$ cat config.mk
export PLATFORM = ihp-sg13g2
export DESIGN_NAME = bus_arbiter
export DESIGN_NICKNAME = d
export VERILOG_FILES = /design/src/rtl/bus_arb_pkg.sv /design/src/rtl/bus_arbiter_rr_picker.sv /design/src/rtl/bus_arbiter.sv
export SDC_FILE = /design/constraint.sdc
export NUM_CORES = 1
export LEC_CHECK = 0
export CAP_MARGIN = 15
export CORE_MARGIN = 20
export CORE_UTILIZATION = 41
export CTS_CLUSTER_SIZE = 4
export DETAILED_ROUTE_END_ITERATION = 6
export DONT_BUFFER_PORTS = 1
export SLEW_MARGIN = 20
export SYNTH_ARGS = -nofsm -noshare
export SYNTH_HDL_FRONTEND = slang
export SYNTH_SLANG_ARGS = --single-unit
$ cat constraint.sdc
create_clock -name clk -period 1.5 [get_ports clk]
set_input_delay 0.3 -clock clk [delete_from_list [all_inputs] [get_ports clk]]
set_output_delay 0.3 -clock clk [all_outputs]
set_load 0.03 [all_outputs]
$ cat src/rtl/bus_arb_pkg.sv
// Shared types, defaults and helpers for the round-robin system bus arbiter.
package bus_arb_pkg;

    localparam int unsigned DEF_NUM_MASTERS    = 4;
    localparam int unsigned DEF_AWIDTH         = 32;
    localparam int unsigned DEF_BLWIDTH        = 4;
    localparam int unsigned DEF_TIMEOUT_CYCLES = 255;
    localparam int unsigned MAX_BLWIDTH        = 16;

    typedef enum logic [1:0] {
        IDLE = 2'd0,
        ADDR = 2'd1,
        DATA = 2'd2,
        TURN = 2'd3
    } arb_state_t;

    // A zero-length burst still moves one beat.
    function automatic logic [MAX_BLWIDTH-1:0] burst_beats(input logic [MAX_BLWIDTH-1:0] len);
        return (len == '0) ? MAX_BLWIDTH'(1) : len;
    endfunction

endpackage

$ cat src/rtl/bus_arbiter_rr_picker.sv
// Combinational round-robin selector: first requester at or after ptr, cyclically.
module rr_picker #(
    parameter int unsigned NUM_REQ = 4,
    parameter int unsigned IW      = 2
) (
    input  logic [NUM_REQ-1:0] req,
    input  logic [IW-1:0]      ptr,
    output logic [NUM_REQ-1:0] grant_c,
    output logic [IW-1:0]      idx_c,
    output logic               valid_c
);

    logic [IW-1:0] cand;

    always_comb begin
        grant_c = '0;
        idx_c   = '0;
        valid_c = 1'b0;
        cand    = '0;
        for (int unsigned i = 0; i < NUM_REQ; i++) begin
            cand = IW'((32'(ptr) + i) % NUM_REQ);
            if (!valid_c && req[cand]) begin
                valid_c       = 1'b1;
                grant_c[cand] = 1'b1;
                idx_c         = cand;
            end
        end
    end

endmodule

$ cat src/rtl/bus_arbiter.sv
// Round-robin arbiter sharing one system bus between NUM_MASTERS masters.
// Optional stall timeout abort is built when ARB_TIMEOUT_EN is defined.
module bus_arbiter
    import bus_arb_pkg::*;
#(
    parameter int unsigned NUM_MASTERS    = DEF_NUM_MASTERS,
    parameter int unsigned AWIDTH         = DEF_AWIDTH,
    parameter int unsigned BLWIDTH        = DEF_BLWIDTH,
    parameter int unsigned TIMEOUT_CYCLES = DEF_TIMEOUT_CYCLES
) (
    input  logic                           clk,
    input  logic                           reset,
    input  logic [NUM_MASTERS-1:0]         m_req,
    input  logic [NUM_MASTERS-1:0]         m_write,
    input  logic [NUM_MASTERS*BLWIDTH-1:0] m_burst_len,
    input  logic [NUM_MASTERS*AWIDTH-1:0]  m_addr,
    output logic [NUM_MASTERS-1:0]         m_ack,
    output logic                           s_req,
    output logic                           s_write,
    output logic [BLWIDTH-1:0]             s_burst_len,
    output logic [AWIDTH-1:0]              s_addr,
    input  logic                           s_ack,
    input  logic                           s_wait,
    output logic [$clog2(NUM_MASTERS)-1:0] owner,
    output logic                           busy,
    output logic                           err
);

    localparam int unsigned IW = $clog2(NUM_MASTERS);

    if (NUM_MASTERS < 2 || NUM_MASTERS > 8 || BLWIDTH < 1 || BLWIDTH > MAX_BLWIDTH ||
        AWIDTH < 1 || TIMEOUT_CYCLES < 1) begin : g_bad_param
        $error("bus_arbiter: unsupported parameter set");
    end

    arb_state_t               state_q, state_d;
    logic [NUM_MASTERS-1:0]   ack_q, ack_d;
    logic                     sreq_q, sreq_d;
    logic                     swrite_q, swrite_d;
    logic [BLWIDTH-1:0]       slen_q, slen_d;
    logic [AWIDTH-1:0]        saddr_q, saddr_d;
    logic [IW-1:0]            owner_q, owner_d;
    logic                     busy_q, busy_d;
    logic                     err_q, err_d;
    logic [BLWIDTH-1:0]       beat_q, beat_d;
    logic [IW-1:0]            rr_q, rr_d;

    logic [NUM_MASTERS-1:0]   pick_grant_c;
    logic [IW-1:0]            pick_idx_c;
    logic                     pick_valid_c;

    logic [AWIDTH-1:0]        addr_arr [NUM_MASTERS];
    logic [BLWIDTH-1:0]       len_arr  [NUM_MASTERS];
    logic [BLWIDTH-1:0]       sel_len_c;
    logic                     end_tenure_c;
    logic                     stall_c;

`ifdef ARB_TIMEOUT_EN
    localparam int unsigned STALL_W = $clog2(TIMEOUT_CYCLES + 1);
    logic [STALL_W-1:0]       stall_q, stall_d;
`endif

    for (genvar g = 0; g < NUM_MASTERS; g++) begin : g_unpack
        assign addr_arr[g] = m_addr[g*AWIDTH +: AWIDTH];
        assign len_arr[g]  = m_burst_len[g*BLWIDTH +: BLWIDTH];
    end

    assign sel_len_c = len_arr[pick_idx_c];

    rr_picker #(
        .NUM_REQ (NUM_MASTERS),
        .IW      (IW)
    ) u_picker (
        .req     (m_req),
        .ptr     (rr_q),
        .grant_c (pick_grant_c),
        .idx_c   (pick_idx_c),
        .valid_c (pick_valid_c)
    );

    // Next-state and next-output logic.
    always_comb begin
        state_d      = state_q;
        ack_d        = ack_q;
        sreq_d       = sreq_q;
        swrite_d     = swrite_q;
        slen_d       = slen_q;
        saddr_d      = saddr_q;
        owner_d      = owner_q;
        busy_d       = busy_q;
        err_d        = 1'b0;
        beat_d       = beat_q;
        rr_d         = rr_q;
        end_tenure_c = 1'b0;
        stall_c      = 1'b0;
`ifdef ARB_TIMEOUT_EN
        stall_d      = stall_q;
`endif

        case (state_q)
            IDLE: begin
                if (pick_valid_c) begin
                    state_d  = ADDR;
                    ack_d    = pick_grant_c;
                    sreq_d   = 1'b1;
                    busy_d   = 1'b1;
                    owner_d  = pick_idx_c;
                    swrite_d = m_write[pick_idx_c];
                    slen_d   = sel_len_c;
                    saddr_d  = addr_arr[pick_idx_c];
                    beat_d   = BLWIDTH'(burst_beats(MAX_BLWIDTH'(sel_len_c)));
`ifdef ARB_TIMEOUT_EN
                    stall_d  = '0;
`endif
                end
            end
            ADDR: begin
                if (s_ack) begin
                    state_d = DATA;
                end else begin
                    stall_c = 1'b1;
                end
            end
            DATA: begin
                if (!s_wait) begin
`ifdef ARB_TIMEOUT_EN
                    stall_d = '0;
`endif
                    if (beat_q == BLWIDTH'(1)) begin
                        end_tenure_c = 1'b1;
                    end else begin
                        beat_d = beat_q - BLWIDTH'(1);
                    end
                end else begin
                    stall_c = 1'b1;
                end
            end
            TURN: begin
                state_d = IDLE;
            end
            default: begin
                state_d = IDLE;
            end
        endcase

`ifdef ARB_TIMEOUT_EN
        if (stall_c) begin
            if (stall_q == STALL_W'(TIMEOUT_CYCLES - 1)) begin
                end_tenure_c = 1'b1;
                err_d        = 1'b1;
            end else begin
                stall_d = stall_q + STALL_W'(1);
            end
        end
`endif

        // Release the bus and hand priority to the master after the owner.
        if (end_tenure_c) begin
            state_d = TURN;
            ack_d   = '0;
            sreq_d  = 1'b0;
            busy_d  = 1'b0;
            owner_d = '0;
            beat_d  = '0;
            rr_d    = (32'(owner_q) == NUM_MASTERS - 1) ? '0 : owner_q + IW'(1);
        end
    end

    always_ff @(posedge clk) begin
        if (!reset) begin
            state_q  <= IDLE;
            ack_q    <= '0;
            sreq_q   <= 1'b0;
            swrite_q <= 1'b0;
            slen_q   <= '0;
            saddr_q  <= '0;
            owner_q  <= '0;
            busy_q   <= 1'b0;
            err_q    <= 1'b0;
            beat_q   <= '0;
            rr_q     <= '0;
`ifdef ARB_TIMEOUT_EN
            stall_q  <= '0;
`endif
        end else begin
            state_q  <= state_d;
            ack_q    <= ack_d;
            sreq_q   <= sreq_d;
            swrite_q <= swrite_d;
            slen_q   <= slen_d;
            saddr_q  <= saddr_d;
            owner_q  <= owner_d;
            busy_q   <= busy_d;
            err_q    <= err_d;
            beat_q   <= beat_d;
            rr_q     <= rr_d;
`ifdef ARB_TIMEOUT_EN
            stall_q  <= stall_d;
`endif
        end
    end

    assign m_ack       = ack_q;
    assign s_req       = sreq_q;
    assign s_write     = swrite_q;
    assign s_burst_len = slen_q;
    assign s_addr      = saddr_q;
    assign owner       = owner_q;
    assign busy        = busy_q;
    assign err         = err_q;

endmodule

* Word-level counts from Yosys, hierarchy flattened
Index checks and enable logic that the tools add are counted.
Operators by class: order comparisons 10, reduce and logical (&&, ||, !) cells 18, muxes and demuxes 49, bitwise gates (word level) 5, $add $sub $neg 5, eq/ne operators 10
Operator list (number):
- $bmux W32 S2 | 1
- $mux W32 | 2
- $mux W4 | 10
- $mux W1 | 16
- $mux W2 | 8
- $lt A2 B3 Y1 const B | 5
- $or A4 B4 Y4 | 3
- $bmux W1 S2 | 5
- $bmux W4 S2 | 1
- $demux W1 S2 | 4
- $ge A2 B1 Y1 const B | 4
- $pmux W4 S2 | 1
- $logic_and A1 B1 Y1 | 7
- $eq A2 B2 Y1 const B | 3
- $ne A2 B2 Y1 const B | 3
- $ne A3 B3 Y1 const B | 2
- $pmux W2 S3 | 1
- $add A2 B1 Y2 const B | 2
- $add A2 B2 Y2 const B | 2
- $eq A4 B1 Y1 const B | 1
- $logic_not A4 Y1 | 1
- $reduce_and A4 Y1 | 1
- $reduce_bool A4 Y1 | 1
- $sub A4 B1 Y4 const B | 1
- 10 further kinds | 12
Word-level totals: bits of input ports 156, output and inout bits 46, word-level logic and storage cells 106, register bits 52

* Longest topological paths before layout
Gate-level depths: netlist (run 1).
depth in word-level cells 20, mapped depth 9, mapped depth without buffers 6

* By module
A second synthesis (run 1) with hierarchy kept.
Unflattened totals: cell total of the unflattened synthesis 330, area total of the unflattened synthesis 6058.3 um2
By module, submodules not included:
- bus_arbiter | area an instance 5755.3 um2, cells an instance 299, times used 1, sequential area each 2547.4 um2
- rr_picker | area an instance 303.0 um2, cells an instance 31, times used 1, sequential area each 0.0 um2

* Worst setup path after synthesis (run 1)
Ideal clock, no wire load.
path type input to register, start point input m_req[0], end point register beat_q[0], stages on the path 8, buffers on the path 2, data arrival time 1.271 ns, library setup time 0.125 ns, slack 0.104 ns, path through buf_16 -> nand2b_2 -> a21oi_2 -> nor3_2 -> buf_8 -> mux4_1 -> or4_1 -> a21oi_1
On the way: longest elaborated chain between the ends 20, elaborated cells between the ends (all ways) 32, those cells by class eq/ne (1); mux (22); bitwise (1); reduce/logical (8)
RTL lines:
- start: declaration | line bus_arbiter.sv:13 | input logic [NUM_MASTERS-1:0] m_req,
- $bmux W1 S2 | line bus_arbiter_rr_picker.sv:22 | if (!valid_c && req[cand]) begin
- $mux W1 (implied by the code) | line bus_arbiter_rr_picker.sv:22
- $mux W1 | line bus_arbiter_rr_picker.sv:22
- $logic_not A1 Y1 | line bus_arbiter_rr_picker.sv:22
- $logic_and A1 B1 Y1 | line bus_arbiter_rr_picker.sv:22
- $mux W1 | line bus_arbiter_rr_picker.sv:22
- $logic_not A1 Y1 | line bus_arbiter_rr_picker.sv:22
- $logic_and A1 B1 Y1 | line bus_arbiter_rr_picker.sv:22
- [3 not listed]
- $mux W2 | line bus_arbiter_rr_picker.sv:22
- $not A2 Y3 (implied by the code) | line bus_arbiter.sv:68 | assign sel_len_c = len_arr[pick_idx_c];
- $bmux W4 S2 | line bus_arbiter.sv:68
- $mux W4 (implied by the code) (2 in series) | line bus_arbiter.sv:68
- $logic_not A4 Y1 | line bus_arb_pkg.sv:19 | return (len == '0) ? MAX_BLWIDTH'(1) : len;
- $mux W4 | line bus_arb_pkg.sv:19
- $mux W4 | line bus_arbiter.sv:102 | if (pick_valid_c) begin
- $pmux W4 S2 | line bus_arbiter.sv:100 | case (state_q)
- end signal: assignment | line bus_arbiter.sv:195 | beat_q <= beat_d;
- end: declaration | line bus_arbiter.sv:45 | logic [BLWIDTH-1:0] beat_q, beat_d;
Several ways; a longest one is shown, not always the timed one. The select of a mux whose other input is x is not followed. A chain may end at the register's enable or synchronous reset.

* Worst setup path after layout (run 1)
start point register rr_q[1], end point register saddr_q[20] (netlist: s_addr[20])
On the way: longest elaborated chain between the ends 16, elaborated cells between the ends (all ways) 30, those cells by class add/sub (3); mux (19); bitwise (1); reduce/logical (7)
RTL lines:
- start: declaration | line bus_arbiter.sv:46 | logic [IW-1:0] rr_q, rr_d;
- start signal: assignment | line bus_arbiter.sv:196 | rr_q <= rr_d;
- branches (longest 16 deep; another with $add A2 B1 Y2)
- end signal: assignment | line bus_arbiter.sv:191 | saddr_q <= saddr_d;
- end: declaration | line bus_arbiter.sv:41 | logic [AWIDTH-1:0] saddr_q, saddr_d;
Parallel ways; which one is timed is not known. The select of a mux whose other input is x is not followed.

==> out/summary.md, run 1 <==
Entering global routing, the biggest net connects 10 pins. The via count of the first global-routing pass is 2,775, and the worst vdd rail ir drop is 6900 uV. The placeable core region was 15,300 um^2. After synthesis, the netlist uses 36 different library cells. The first global-routing pass estimated 21,400 um of wire.

The run gives 0.11 ns as the setup slack of the worst register-to-register path. The portion of the clock cycle consumed by the worst path in the final layout was 0.926; the number of endpoints failing setup at the final stage was 0. The worst register-to-register path has a depth of 9.

The Metal3 wire length is 6270 um. The top cell family by delay on the critical path was buffers and inverters. Summed over all nets, the half-perimeter wirelength after detailed placement is 12,600 um.

The design draws 3370 uW. For the iteration-0 DRC count of the detailed router, the log shows 88. In this run the worst path has a maximum fanout of 8. Of all cell types, the one taking the most synthesized area is sg13g2_dfrbpq_1.

The tools report the number of antenna violations at the first check in global routing as 0. The number of maximum-capacitance violations came out at 0. Ranked by instance count, the synthesized netlist is headed by 57 x sg13g2_nand2_1, 52 x sg13g2_dfrbpq_1, 37 x sg13g2_mux4_1, 32 x sg13g2_a21oi_2, 30 x sg13g2_nand2_2. Antenna diode count: 0. The run gives 202 as the number of placed I/O pins. After routing, the total negative slack on setup checks comes to 0 ns.

For the maximum clock rate, the log shows 0.720 GHz. Clock latency on the worst-skew pair, taken at its later pin, is 0.24 ns. The tools report the number of max-fanout violations in the final report as 0.

The capture endpoint of the worst hold path was s_addr[19]$_SDFFE_PN0P_. The via density per instance is 6.15. Slowest cell on the critical path: sg13g2_mux4_1. The required time at the endpoint of the critical path came out at 1.61 ns. Most frequent cell after synthesis: sg13g2_nand2_1. For this block, wires on Metal2 add up to 8240 um. Before antenna repair, the detailed router went through 4 iterations. Ranked by total cell area, the synthesized netlist is headed by sg13g2_dfrbpq_1 39%, sg13g2_mux4_1 21%, sg13g2_a21oi_2 7.0%.

After global routing the overflow that remains totals 0. For the setup skew after layout, the log shows 0.00682 ns. Counting every instance in the synthesized netlist gives 328. The signal on the critical path passes through nand2b_2 > a21oi_2 > nor3_2 > buf_8 > buf_1 > buf_8 > mux4_1 > nand2_2 > a21oi_2.

The worst relative slew slack came out at 0.890. The run gives 0.545 uW as the leakage power of the design. The logs give 0.0697 for the total routing usage reported by global routing and 897 for the fill cell total of the finished layout. Startpoint of the worst register-to-register path: rr_q[1]$_SDFFE_PN0P_.

The total buffers and inverters traversed by the critical path was 3; the arrival time of the worst setup path was 1.50 ns. The number of warning messages in the yosys log is 1. The critical path class is reg2reg. After detailed routing, the number of remaining DRC violations is 0. For the Metal4 layer wire length in the routed design, the log shows 79 um. Kind of start point of the critical path: a register.

Across the whole layout, storage elements account for 2550 um^2. Once placement completed, the tool counted placed cells totaling 397. After detailed routing, the average wire length per cell comes to 35.6 um. The logs give 564 for the count of nets after finishing and 2,522 for the routed via count. The floorplan has 32 rows.

In this run the remaining antenna-violating nets after routing total 0. The total clock sinks is 52, and the overall die height is 167 um. In this run the most critical hold path is launched from reset.

The synthesis-stage register bit count is 52. The proportion of netlist area held by the largest area contributor works out to 0.386. The smallest clock period supported by the final layout is computed as 1.39 ns. The power per cell area came out at 471 nW/um^2. Compared with the post-synthesis result, the final layout area differs by 8.48%. The congestion estimate from routability-driven global placement came to 0.642.

The tapcell count is 0. Maximum cell stage delay along the critical path: 0.25 ns. The initial core utilization was 0.432; the number of hold violations in the final report was 0. The endpoint identified for the worst register-to-register timing path is s_addr[20]$_SDFFE_PN0P_. TritonCTS built the clock tree. STA classifies the critical path endpoint as a register. The run finished with clean final reports.

The clock edge transition at the registers on the reported setup and hold paths was 0.05 ns. For this run, the number of standard cells in the final layout without fillers is 410. The aggregate routed wire length is 14,600 um, and the maximum level of the CTS H-tree is 3.

Along the worst hold path, the cell count comes to 2. The transition at the pin with the smallest max-transition slack is 0.275 ns, and the fraction of layout cells with a size suffix above 1 is 0.239. The number of CTS-inserted buffers is 9. For the area enclosed by the die boundary, the log shows 27,800 um^2. The path class of the tightest hold or removal check is in2reg. In this run the horizontal extent of the chip is 167 um. Setup repair after global routing left no endpoint under its margin.

The run gives 0.468 as the end-of-flow core utilization. The logs give 0 for the total of hold buffers inserted after clock tree synthesis and 6590 um^2 for the cell area after synthesis. A synthesized cell averages 20.1 um^2.

In the synthesized netlist the dominant register cell turns out to be sg13g2_dfrbpq_1. The clock passes through at most 2 buffers. CTS placed an instance of sg13g2_buf_4 at the clock tree root.

During placement, the flow inserted port buffers numbering 0. The logs give 0.386 for the sequential area share after synthesis and 3440 um^2 for the area of the multi-input gates. Number of pins with negative max-slew slack in the final report: 0.
timing repair:
action,4_1_cts,5_1_grt
endpoints found under the setup margin,0,14
setup buffers,0,0
gates resized for setup,0,2
worst register-to-register path: stages, from the launching register on:
cell	delay, ns
sg13g2_dfrbpq_2	0.22
sg13g2_nand2b_2	0.11
sg13g2_a21oi_2	0.06
sg13g2_nor3_2	0.12
sg13g2_buf_8	0.13
sg13g2_buf_1	0.14
sg13g2_buf_8	0.13
sg13g2_mux4_1	0.25
sg13g2_nand2_2	0.04
sg13g2_a21oi_2	0.05
metrics by stage:
stage          worst slack (ns)  instance area [um^2]  hold slack (ns)
2_1_floorplan             0.104                  6960            0.329
5_1_grt                 0.00953                  7150            0.134
3_3_place_gp             0.0828                  6990            0.353
6_report                  0.110                  7150            0.157
4_1_cts                  0.0569                  7150            0.149
3_5_place_dp             0.0538                  6990            0.363
registers in the layout (all words and copies together) (netlist names):
signal and cells:
s_addr 32, beat_q 4, m_ack 4, s_burst_len 4, owner 2, rr_q 2
state_q 2, busy 1, s_write 1
report_power, final:
group | internal (uW) | switching, uW
Clock | 229 | 305
Sequential | 2040 | 182
Combinational | 323 | 290
Total | 2590 | 777
cells by family (layout without fill, tap and decap cells):
group,count (synthesis),count (layout),share of synthesized area
muxes,38,38,0.217
AOI/OAI and AO/OA,74,74,0.133
xor gates and xnor gates,1,1,0.00220
DFF,52,52,0.386
and+or+nand+nor,124,124,0.171
buffers and inverters,37,68,0.0889
other,2,53,0.00220
routing by layer:
metal	vias up	track usage	share of wire
Metal1	1379	-	-
Metal4	0	0.000161	0.0054
Metal2	1124	0.180	0.56
Metal3	19	0.107	0.43
Metal5	-	0	0
how the worst max path moves through the flow:
stage / slack (ns) / depth (start not counted) / start / end
after CTS: 0.06 / 9 / rr_q[1]$_SDFFE_PN0P_ / s_addr[20]$_SDFFE_PN0P_
after global placement: 0.08 / 10 / m_req[2] / s_addr[21]$_SDFFE_PN0P_
after detailed placement: 0.05 / 9 / m_req[2] / s_addr[20]$_SDFFE_PN0P_
after floorplan: 0.10 / 8 / m_req[0] / beat_q[0]$_SDFFE_PP0P_
final: 0.11 / 9 / rr_q[1]$_SDFFE_PN0P_ / s_addr[20]$_SDFFE_PN0P_
after global routing: 0.01 / 11 / rr_q[1]$_SDFFE_PN0P_ / s_addr[21]$_SDFFE_PN0P_
cell type report:
type                            instances  share of cell area
Clock buffer                            9              0.0183
Clock inverter                          4             0.00304
Sequential cell                        52               0.357
Timing Repair Buffer                   47              0.0797
Inverter                                8             0.00685
Tie cell                               53              0.0538
Multi-Input combinational cell        237               0.482
placed cells by master, fill, tap and decap left out, types with 8 or more instances in the layout:
cell,count
sg13g2_nor2_1,11
sg13g2_buf_2,8
sg13g2_nand2_1,57
sg13g2_a21oi_2,32
sg13g2_buf_8,8
sg13g2_a21oi_1,22
sg13g2_inv_1,11
sg13g2_nand2_2,30
sg13g2_mux4_1,37
sg13g2_o21ai_1,12
sg13g2_tiehi,52
sg13g2_buf_1,28
sg13g2_buf_4,10
sg13g2_dfrbpq_1,50
(Power assumes the default switching activity.)
==> run 2, diff against run 1 <==
--- a/config.mk
+++ b/config.mk
@@ -11,6 +11,7 @@
 export CTS_CLUSTER_SIZE = 4
 export DETAILED_ROUTE_END_ITERATION = 6
 export DONT_BUFFER_PORTS = 1
+export RECOVER_POWER = 100
 export SLEW_MARGIN = 20
 export SYNTH_ARGS = -nofsm -noshare
 export SYNTH_HDL_FRONTEND = slang
==> run 2 against run 1 <==
Compared with the run above: wire length hardly changed; register-to-register slack hardly changed; utilization is 0.69 points lower; clock skew is 0.0012 ns lower; via count is 0.87% higher; hold slack hardly changed; critical path depth stayed put; non-clock buffer count stayed put; clock power is 0.7% lower; critical path type unchanged.
==> out/summary.md, run 2 (same netlist as run 1, synthesis figures left out) <==
OpenSTA, run right after detailed placement, puts the worst setup slack at 0.0538 ns. For this run the aggregate overflow at the end of global routing stands at 0. In the layout the commonest cells are 80 x sg13g2_nand2_1, 52 x sg13g2_tiehi, 50 x sg13g2_dfrbpq_1. Summed over all cells, the static leakage comes to 0.548 uW. Required time at the endpoint of the critical path: 1.61 ns.

The tools report the number of antenna violations at the first check in global routing as 0. The wire length of the first global-routing pass is 21,400 um. The critical path class was reg2reg. Dividing the detail-routed wire length by the instance count gives 35.6 um.

The total routing usage reported by global routing came out at 0.0697. The Metal3 usage was 0.107; the tapcell count was 0. The Metal2 track utilization from global routing is 0.180, and the placer congestion estimate is 0.642. For the logic gate share of total power, the log shows 0.176. TritonCTS created 9 clock buffers.

0 antenna diodes ended up in the layout. The path class of the tightest hold or removal check is in2reg. In the routed design, unresolved DRC markers number 0.

The run gives 0 as the number of max-fanout violations in the final report. The tools report the initial core utilization as 0.432. The library cell used most frequently in the layout, excluding fill and tap cells, is sg13g2_nand2_1.

Setup violations remaining at the end of the flow were counted as 0. The share of total power consumed by net switching is 0.227. The fraction of layout cells with a size suffix above 1 is 0.176. The number of hold violations in the final report is 0, and the routed via count is 2,544.

The tools report the internal power contribution as 2580 uW. After routing, the total negative slack on setup checks comes to 0 ns. The tools report the net switching component of the power as 757 uW.

The register with the most flip-flops in the layout has 32 of them. The placeable core region was 15,300 um^2; the iteration-0 DRC count of the detailed router was 101. Once detail routing completed, the nets flagged for antenna violations numbered 0. TritonCTS built the clock tree. For this design, the sink count on the clock tree is 52.

The run gives 0 as the number of pins with negative max-slew slack in the final report. Setup repair after global routing left no endpoint under its margin. The tools report the clock root buffer master as sg13g2_buf_4. In the routed layout, each cell is associated on average with a via count of 6.20. After detailed routing, the total wire length is 14,600 um.

The layout overhead on the synthesized area was 6.88%. The sequential share of power came out at 0.665. The via count of the first global-routing pass is 2,775, and the total of hold buffers inserted after clock tree synthesis is 0.

Across the routed clock network, the largest skew measured is 0.00566 ns. The clock period minus final worst setup slack was 1.39 ns. The H-tree generated during clock tree synthesis spans 3 levels.

The later pin in the worst-skew pair is clocked with a latency of 0.24 ns. Count of nets after finishing: 564. The die width was 167 um; the portion of the clock cycle consumed by the worst path in the final layout was 0.928.

The worst-case IR drop observed on VDD is 7170 uV. Final worst slack: 0.107 ns. The fraction of power consumed by the clock network was 0.159; the global-route Metal4 utilization was 0.000161. Kind of start point of the critical path: a register. The wire-length estimate of the detail-placed layout is 12,600 um. Entering global routing, the biggest net connects 10 pins. The area enclosed by the die boundary is 27,800 um^2. The run gives 2 as the number of buffers between clock root and the deepest sink. Based on the critical path, the design can be clocked at up to 0.718 GHz.

Once the clock tree was built, the setup fixing pass inserted 0 buffers. For this run, the detailed router's first-pass iteration total came to 4. After clock tree synthesis, the clock-pin slew on the worst setup and hold paths is 0.05 ns. The layout has 909 filler cells. The floorplan has 32 rows.

The floorplan step set the die height to 167 um. In this run, post-CTS repair resized a total of 0 instances. The run finished with clean final reports. Of all nets on the critical path, the largest fanout is 8. The run gives 0.816 as the worst relative slew slack. Buffers placed on the I/O ports in this run total 0. For the arrival time of the worst setup path, the log shows 1.51 ns.

The power per cell area came out at 474 nW/um^2. Across the run, the number of max-cap violations was 0. Pin placement for this block handled 202 I/O pins. Type of destination of the critical path: a register. At the pin with the least slew margin, the transition time is 0.462 ns. Busiest metal layer after global routing: Metal2.
[run 2: metal layers]
layer	share of wire	vias to the layer above	wire, um
Metal5	0	-	0
Metal4	0.0074	0	108
Metal3	0.43	35	6260
Metal2	0.56	1129	8220
Metal1	-	1380	-
[run 2: final timing paths]
kind	start	end	slack, ns	cells past startpoint
hold reg to reg	beat_q[1]$_SDFFE_PP0P_	beat_q[1]$_SDFFE_PP0P_	0.38	2
hold / removal	reset	s_addr[19]$_SDFFE_PN0P_	0.16	2
setup / recovery	rr_q[1]$_SDFFE_PN0P_	s_addr[20]$_SDFFE_PN0P_	0.11	9
setup reg to reg	rr_q[1]$_SDFFE_PN0P_	s_addr[20]$_SDFFE_PN0P_	0.11	9
[run 2: area by class of cell]
cell class | instances | area (um^2) | share of cell area
clock inverter | 4 | 21.8 | 0.00309
tie | 53 | 385 | 0.0546
inverter | 8 | 49.0 | 0.00695
multi-input combinational | 237 | 3340 | 0.474
sequential | 52 | 2550 | 0.362
clock buffer | 9 | 131 | 0.0185
timing repair buffer | 47 | 570 | 0.0809
[run 2: critical path, stage by stage (launching register included)]
cell and delay (ns):
sg13g2_dfrbpq_2 0.22, sg13g2_nand2b_1 0.11, sg13g2_a21oi_2 0.07, sg13g2_nor3_2 0.12, sg13g2_buf_8 0.13, sg13g2_buf_1 0.14, sg13g2_buf_8 0.13, sg13g2_mux4_1 0.25
sg13g2_nand2_2 0.04, sg13g2_a21oi_2 0.05
[run 2: power groups by stage]
stage          logic (uW)  clock network (uW)  registers [uW]
3_3_place_gp          606                   0            2250
3_5_place_dp          614                   0            2250
6_report              586                 531            2220
5_1_grt               642                 608            2230
4_1_cts               615                 562            2220
2_1_floorplan         552                   0            2200
[run 2: metrics by stage]
step	utilization	area [um^2]	cells	total power, uW	hold WS (ns)
global placement	0.458	6990	397	2850	0.353
detailed placement	0.458	6990	397	2860	0.363
floorplan	-	6960	379	2750	0.329
global route	0.461	7050	410	3480	0.134
CTS	0.468	7150	410	3400	0.149
finish	0.461	7050	410	3340	0.157
==> run 3, diff against run 2 <==
--- a/config.mk
+++ b/config.mk
@@ -6,7 +6,6 @@
 export NUM_CORES = 1
 export LEC_CHECK = 0
 export CAP_MARGIN = 15
-export CORE_MARGIN = 20
 export CORE_UTILIZATION = 41
 export CTS_CLUSTER_SIZE = 4
 export DETAILED_ROUTE_END_ITERATION = 6
==> run 3 against run 2 <==
Compared with the run above: design area shrank 1.2%; clock skew hardly changed; flip-flop and latch count did not move; count of clock-buffer cells in the layout unchanged; critical path depth is the same.
==> out/summary.md, run 3 (same netlist as run 1, synthesis figures left out) <==
The run finished with clean final reports. The die is 162 um tall. After detailed routing, the number of remaining DRC violations is 0.

The number of CTS-inserted buffers was 9; the number of buffers between clock root and the deepest sink was 2. The path depth of the worst reg2reg path works out to 9. The via count of the first global-routing pass is 2,743. The maximum level of the CTS H-tree was 3. The detail route stage leaves a number of antenna-violating nets equal to 0. The remaining global-route overflow was 0; the number of endpoints failing setup at the final stage was 0. The run gives 0.0696 ns as the placement-stage worst setup slack. In the layout the commonest cells are 70 x sg13g2_nand2_1, 52 x sg13g2_tiehi, 50 x sg13g2_dfrbpq_1. The finished cells cover 6960 um^2.

The worst register-to-register path ends at s_addr[14]$_SDFFE_PN0P_. The tools report the placer congestion estimate as 0.605. Worst vdd rail ir drop: 9330 uV.

The area enclosed by the die boundary was 26,200 um^2. Post-CTS timing repair inserted 0 buffers for setup. For this run, the top clock speed supported by timing is 0.721 GHz. The worst relative slew slack came out at 0.839. Fraction of layout cells with a size suffix above 1: 0.196.

Detailed placement finished with a half-perimeter wire length of 12,300 um. For the final routed database, the setup TNS stands at 0 ns. The register with the most flip-flops in the layout has 32 of them.

Compared with the post-synthesis result, the final layout area differs by 5.59%. The number of antenna diodes in the final layout is 0. The portion of the clock cycle consumed by the worst path in the final layout is 0.925, and the cell area reported after detailed placement is 6890 um^2.

The total routing usage reported by global routing is 0.0730. The leading cell type in the layout, fill and taps excluded is sg13g2_nand2_1. Buffers placed on the I/O ports in this run total 0. Row generation in the floorplan step produced 33 rows.

The tools report the endpoint of the worst setup timing path as s_addr[14]$_SDFFE_PN0P_. For this block, the via count after detailed routing is 2,530. At the worst endpoint, the arrival time is 1.51 ns.

The transition at the pin with the smallest max-transition slack is 0.405 ns. For the number of antenna violations at the first check in global routing, the log shows 0. The kind of start point of the critical path was a register.

Clock-pin slew was measured on the worst setup and hold paths at 0.05 ns. The analysis attributes to cell leakage a power of 0.581 uW. The worst register-to-register path begins at rr_q[1]$_SDFFE_PN0P_.

The setup skew after layout is 0.00565 ns. After detailed routing, the number of vias per cell comes to 6.26. The critical path is of the reg2reg type. The tree is rooted in a sg13g2_buf_4. For this design the ratio of total power to cell area is 478 nW/um^2.

Setup repair after global routing left no endpoint under its margin. The worst path meets setup with 0.112 ns of slack. After detailed routing, the Metal3 layer carries 5960 um of wire.

The required time at the endpoint of the critical path came out at 1.62 ns. The number of placed I/O pins was 202; the clock period minus final worst setup slack was 1.39 ns. Wire length the detailed router placed on Metal2: 8150 um. In this run the worst hold path is classified as in2reg.

The logs give 957 for the fill cell total of the finished layout and 0 for the number of pins with negative max-slew slack in the final report. The die width was 162 um; the aggregate routed wire length was 14,300 um. Summing all flip-flop and latch instances after layout gives 2550 um^2.

The number of hold violations in the final report came out at 0. The logs give 3350 um^2 for the area of the multi-input gates and 152 for the iteration-0 DRC count of the detailed router. CTS saw 52 sinks.

The first global-routing pass estimated 20,800 um of wire. The setup slack of the worst register-to-register path was 0.11 ns; the biggest fanout along the worst timing path was 8. For this floorplan the total number of well-tap instances is 0. The number of max-fanout violations in the final report came out at 0.

The worst setup path is captured at a register. The run gives 15,700 um^2 as the placeable core region. The critical path starts at rr_q[1]$_SDFFE_PN0P_. The run gives 184 um as the Metal4 layer wire length in the routed design.

The initial core utilization came out at 0.419. The later pin in the worst-skew pair is clocked with a latency of 0.24 ns. The number of maximum-capacitance violations is 0. The run gives 4 as the first-pass iteration count of the detailed router. The pin count of the biggest net entering global routing was 10; the count of nets after finishing was 558. TritonCTS built the clock tree. Routed length per instance: 35.4 um.

The total power after layout was 3330 uW.
run 3: cell count changes in the layout (fill, tap and decap cells not counted), moves of 5 or more:
cell            before  now
sg13g2_buf_1        28   21
sg13g2_a21oi_1      23   28
sg13g2_nand2_2       7   17
sg13g2_nand2_1      80   70
sg13g2_a21oi_2      31   26
run 3: how the worst min path moves through the flow:
stage / startpoint / end / slack [ns] / depth (start not counted)
6_report: reset / beat_q[0]$_SDFFE_PP0P_ / 0.17 / 2
5_1_grt: reset / beat_q[0]$_SDFFE_PP0P_ / 0.13 / 2
4_1_cts: reset / beat_q[0]$_SDFFE_PP0P_ / 0.15 / 2
3_5_place_dp: beat_q[2]$_SDFFE_PP0P_ / beat_q[2]$_SDFFE_PP0P_ / 0.37 / 2
3_3_place_gp: beat_q[1]$_SDFFE_PP0P_ / beat_q[1]$_SDFFE_PP0P_ / 0.36 / 2
2_1_floorplan: beat_q[1]$_SDFFE_PP0P_ / beat_q[1]$_SDFFE_PP0P_ / 0.33 / 2
run 3: final cells by class:
class	instances	share of cell area
clock inverters	4	0.00313
multi-input cells	237	0.482
inverters	8	0.00704
flip-flops and latches	52	0.367
clock buffers	9	0.0188
tie cells	53	0.0553
repair buffers	41	0.0675
run 3: what timing repair did:
action                                  in CTS  in global routing
endpoints found under the setup margin       0                 17
resized for setup                            0                  3
hold buffers                                 0                  0
run 3: critical path: stages (launching register included):
cell             delay, ns
sg13g2_dfrbpq_2       0.23
sg13g2_nand2b_2       0.11
sg13g2_a21oi_2        0.06
sg13g2_nor3_2         0.14
sg13g2_buf_1          0.15
sg13g2_buf_8          0.12
sg13g2_buf_8          0.11
sg13g2_mux4_1         0.24
sg13g2_nand2_1        0.06
sg13g2_a21oi_2        0.05
run 3: layer usage:
metal	share of wire	vias up	GRT usage
Metal5	0	-	0
Metal4	0.013	0	0
Metal3	0.42	35	0.113
Metal2	0.57	1135	0.188
Metal1	-	1360	-
run 3: through the flow:
stage	instances	hold WS, ns	utilization
after floorplan	379	0.329	-
after global placement	391	0.363	0.437
after detailed placement	391	0.367	0.437
after CTS	404	0.150	0.447
after global routing	404	0.126	0.442
final	404	0.165	0.442
run 3: report_power, final:
| group | internal [uW] | total [uW] | switching [uW] |
|---|---|---|---|
| Clock | 229 | 536 | 306 |
| Sequential | 2040 | 2210 | 178 |
| Combinational | 299 | 577 | 278 |
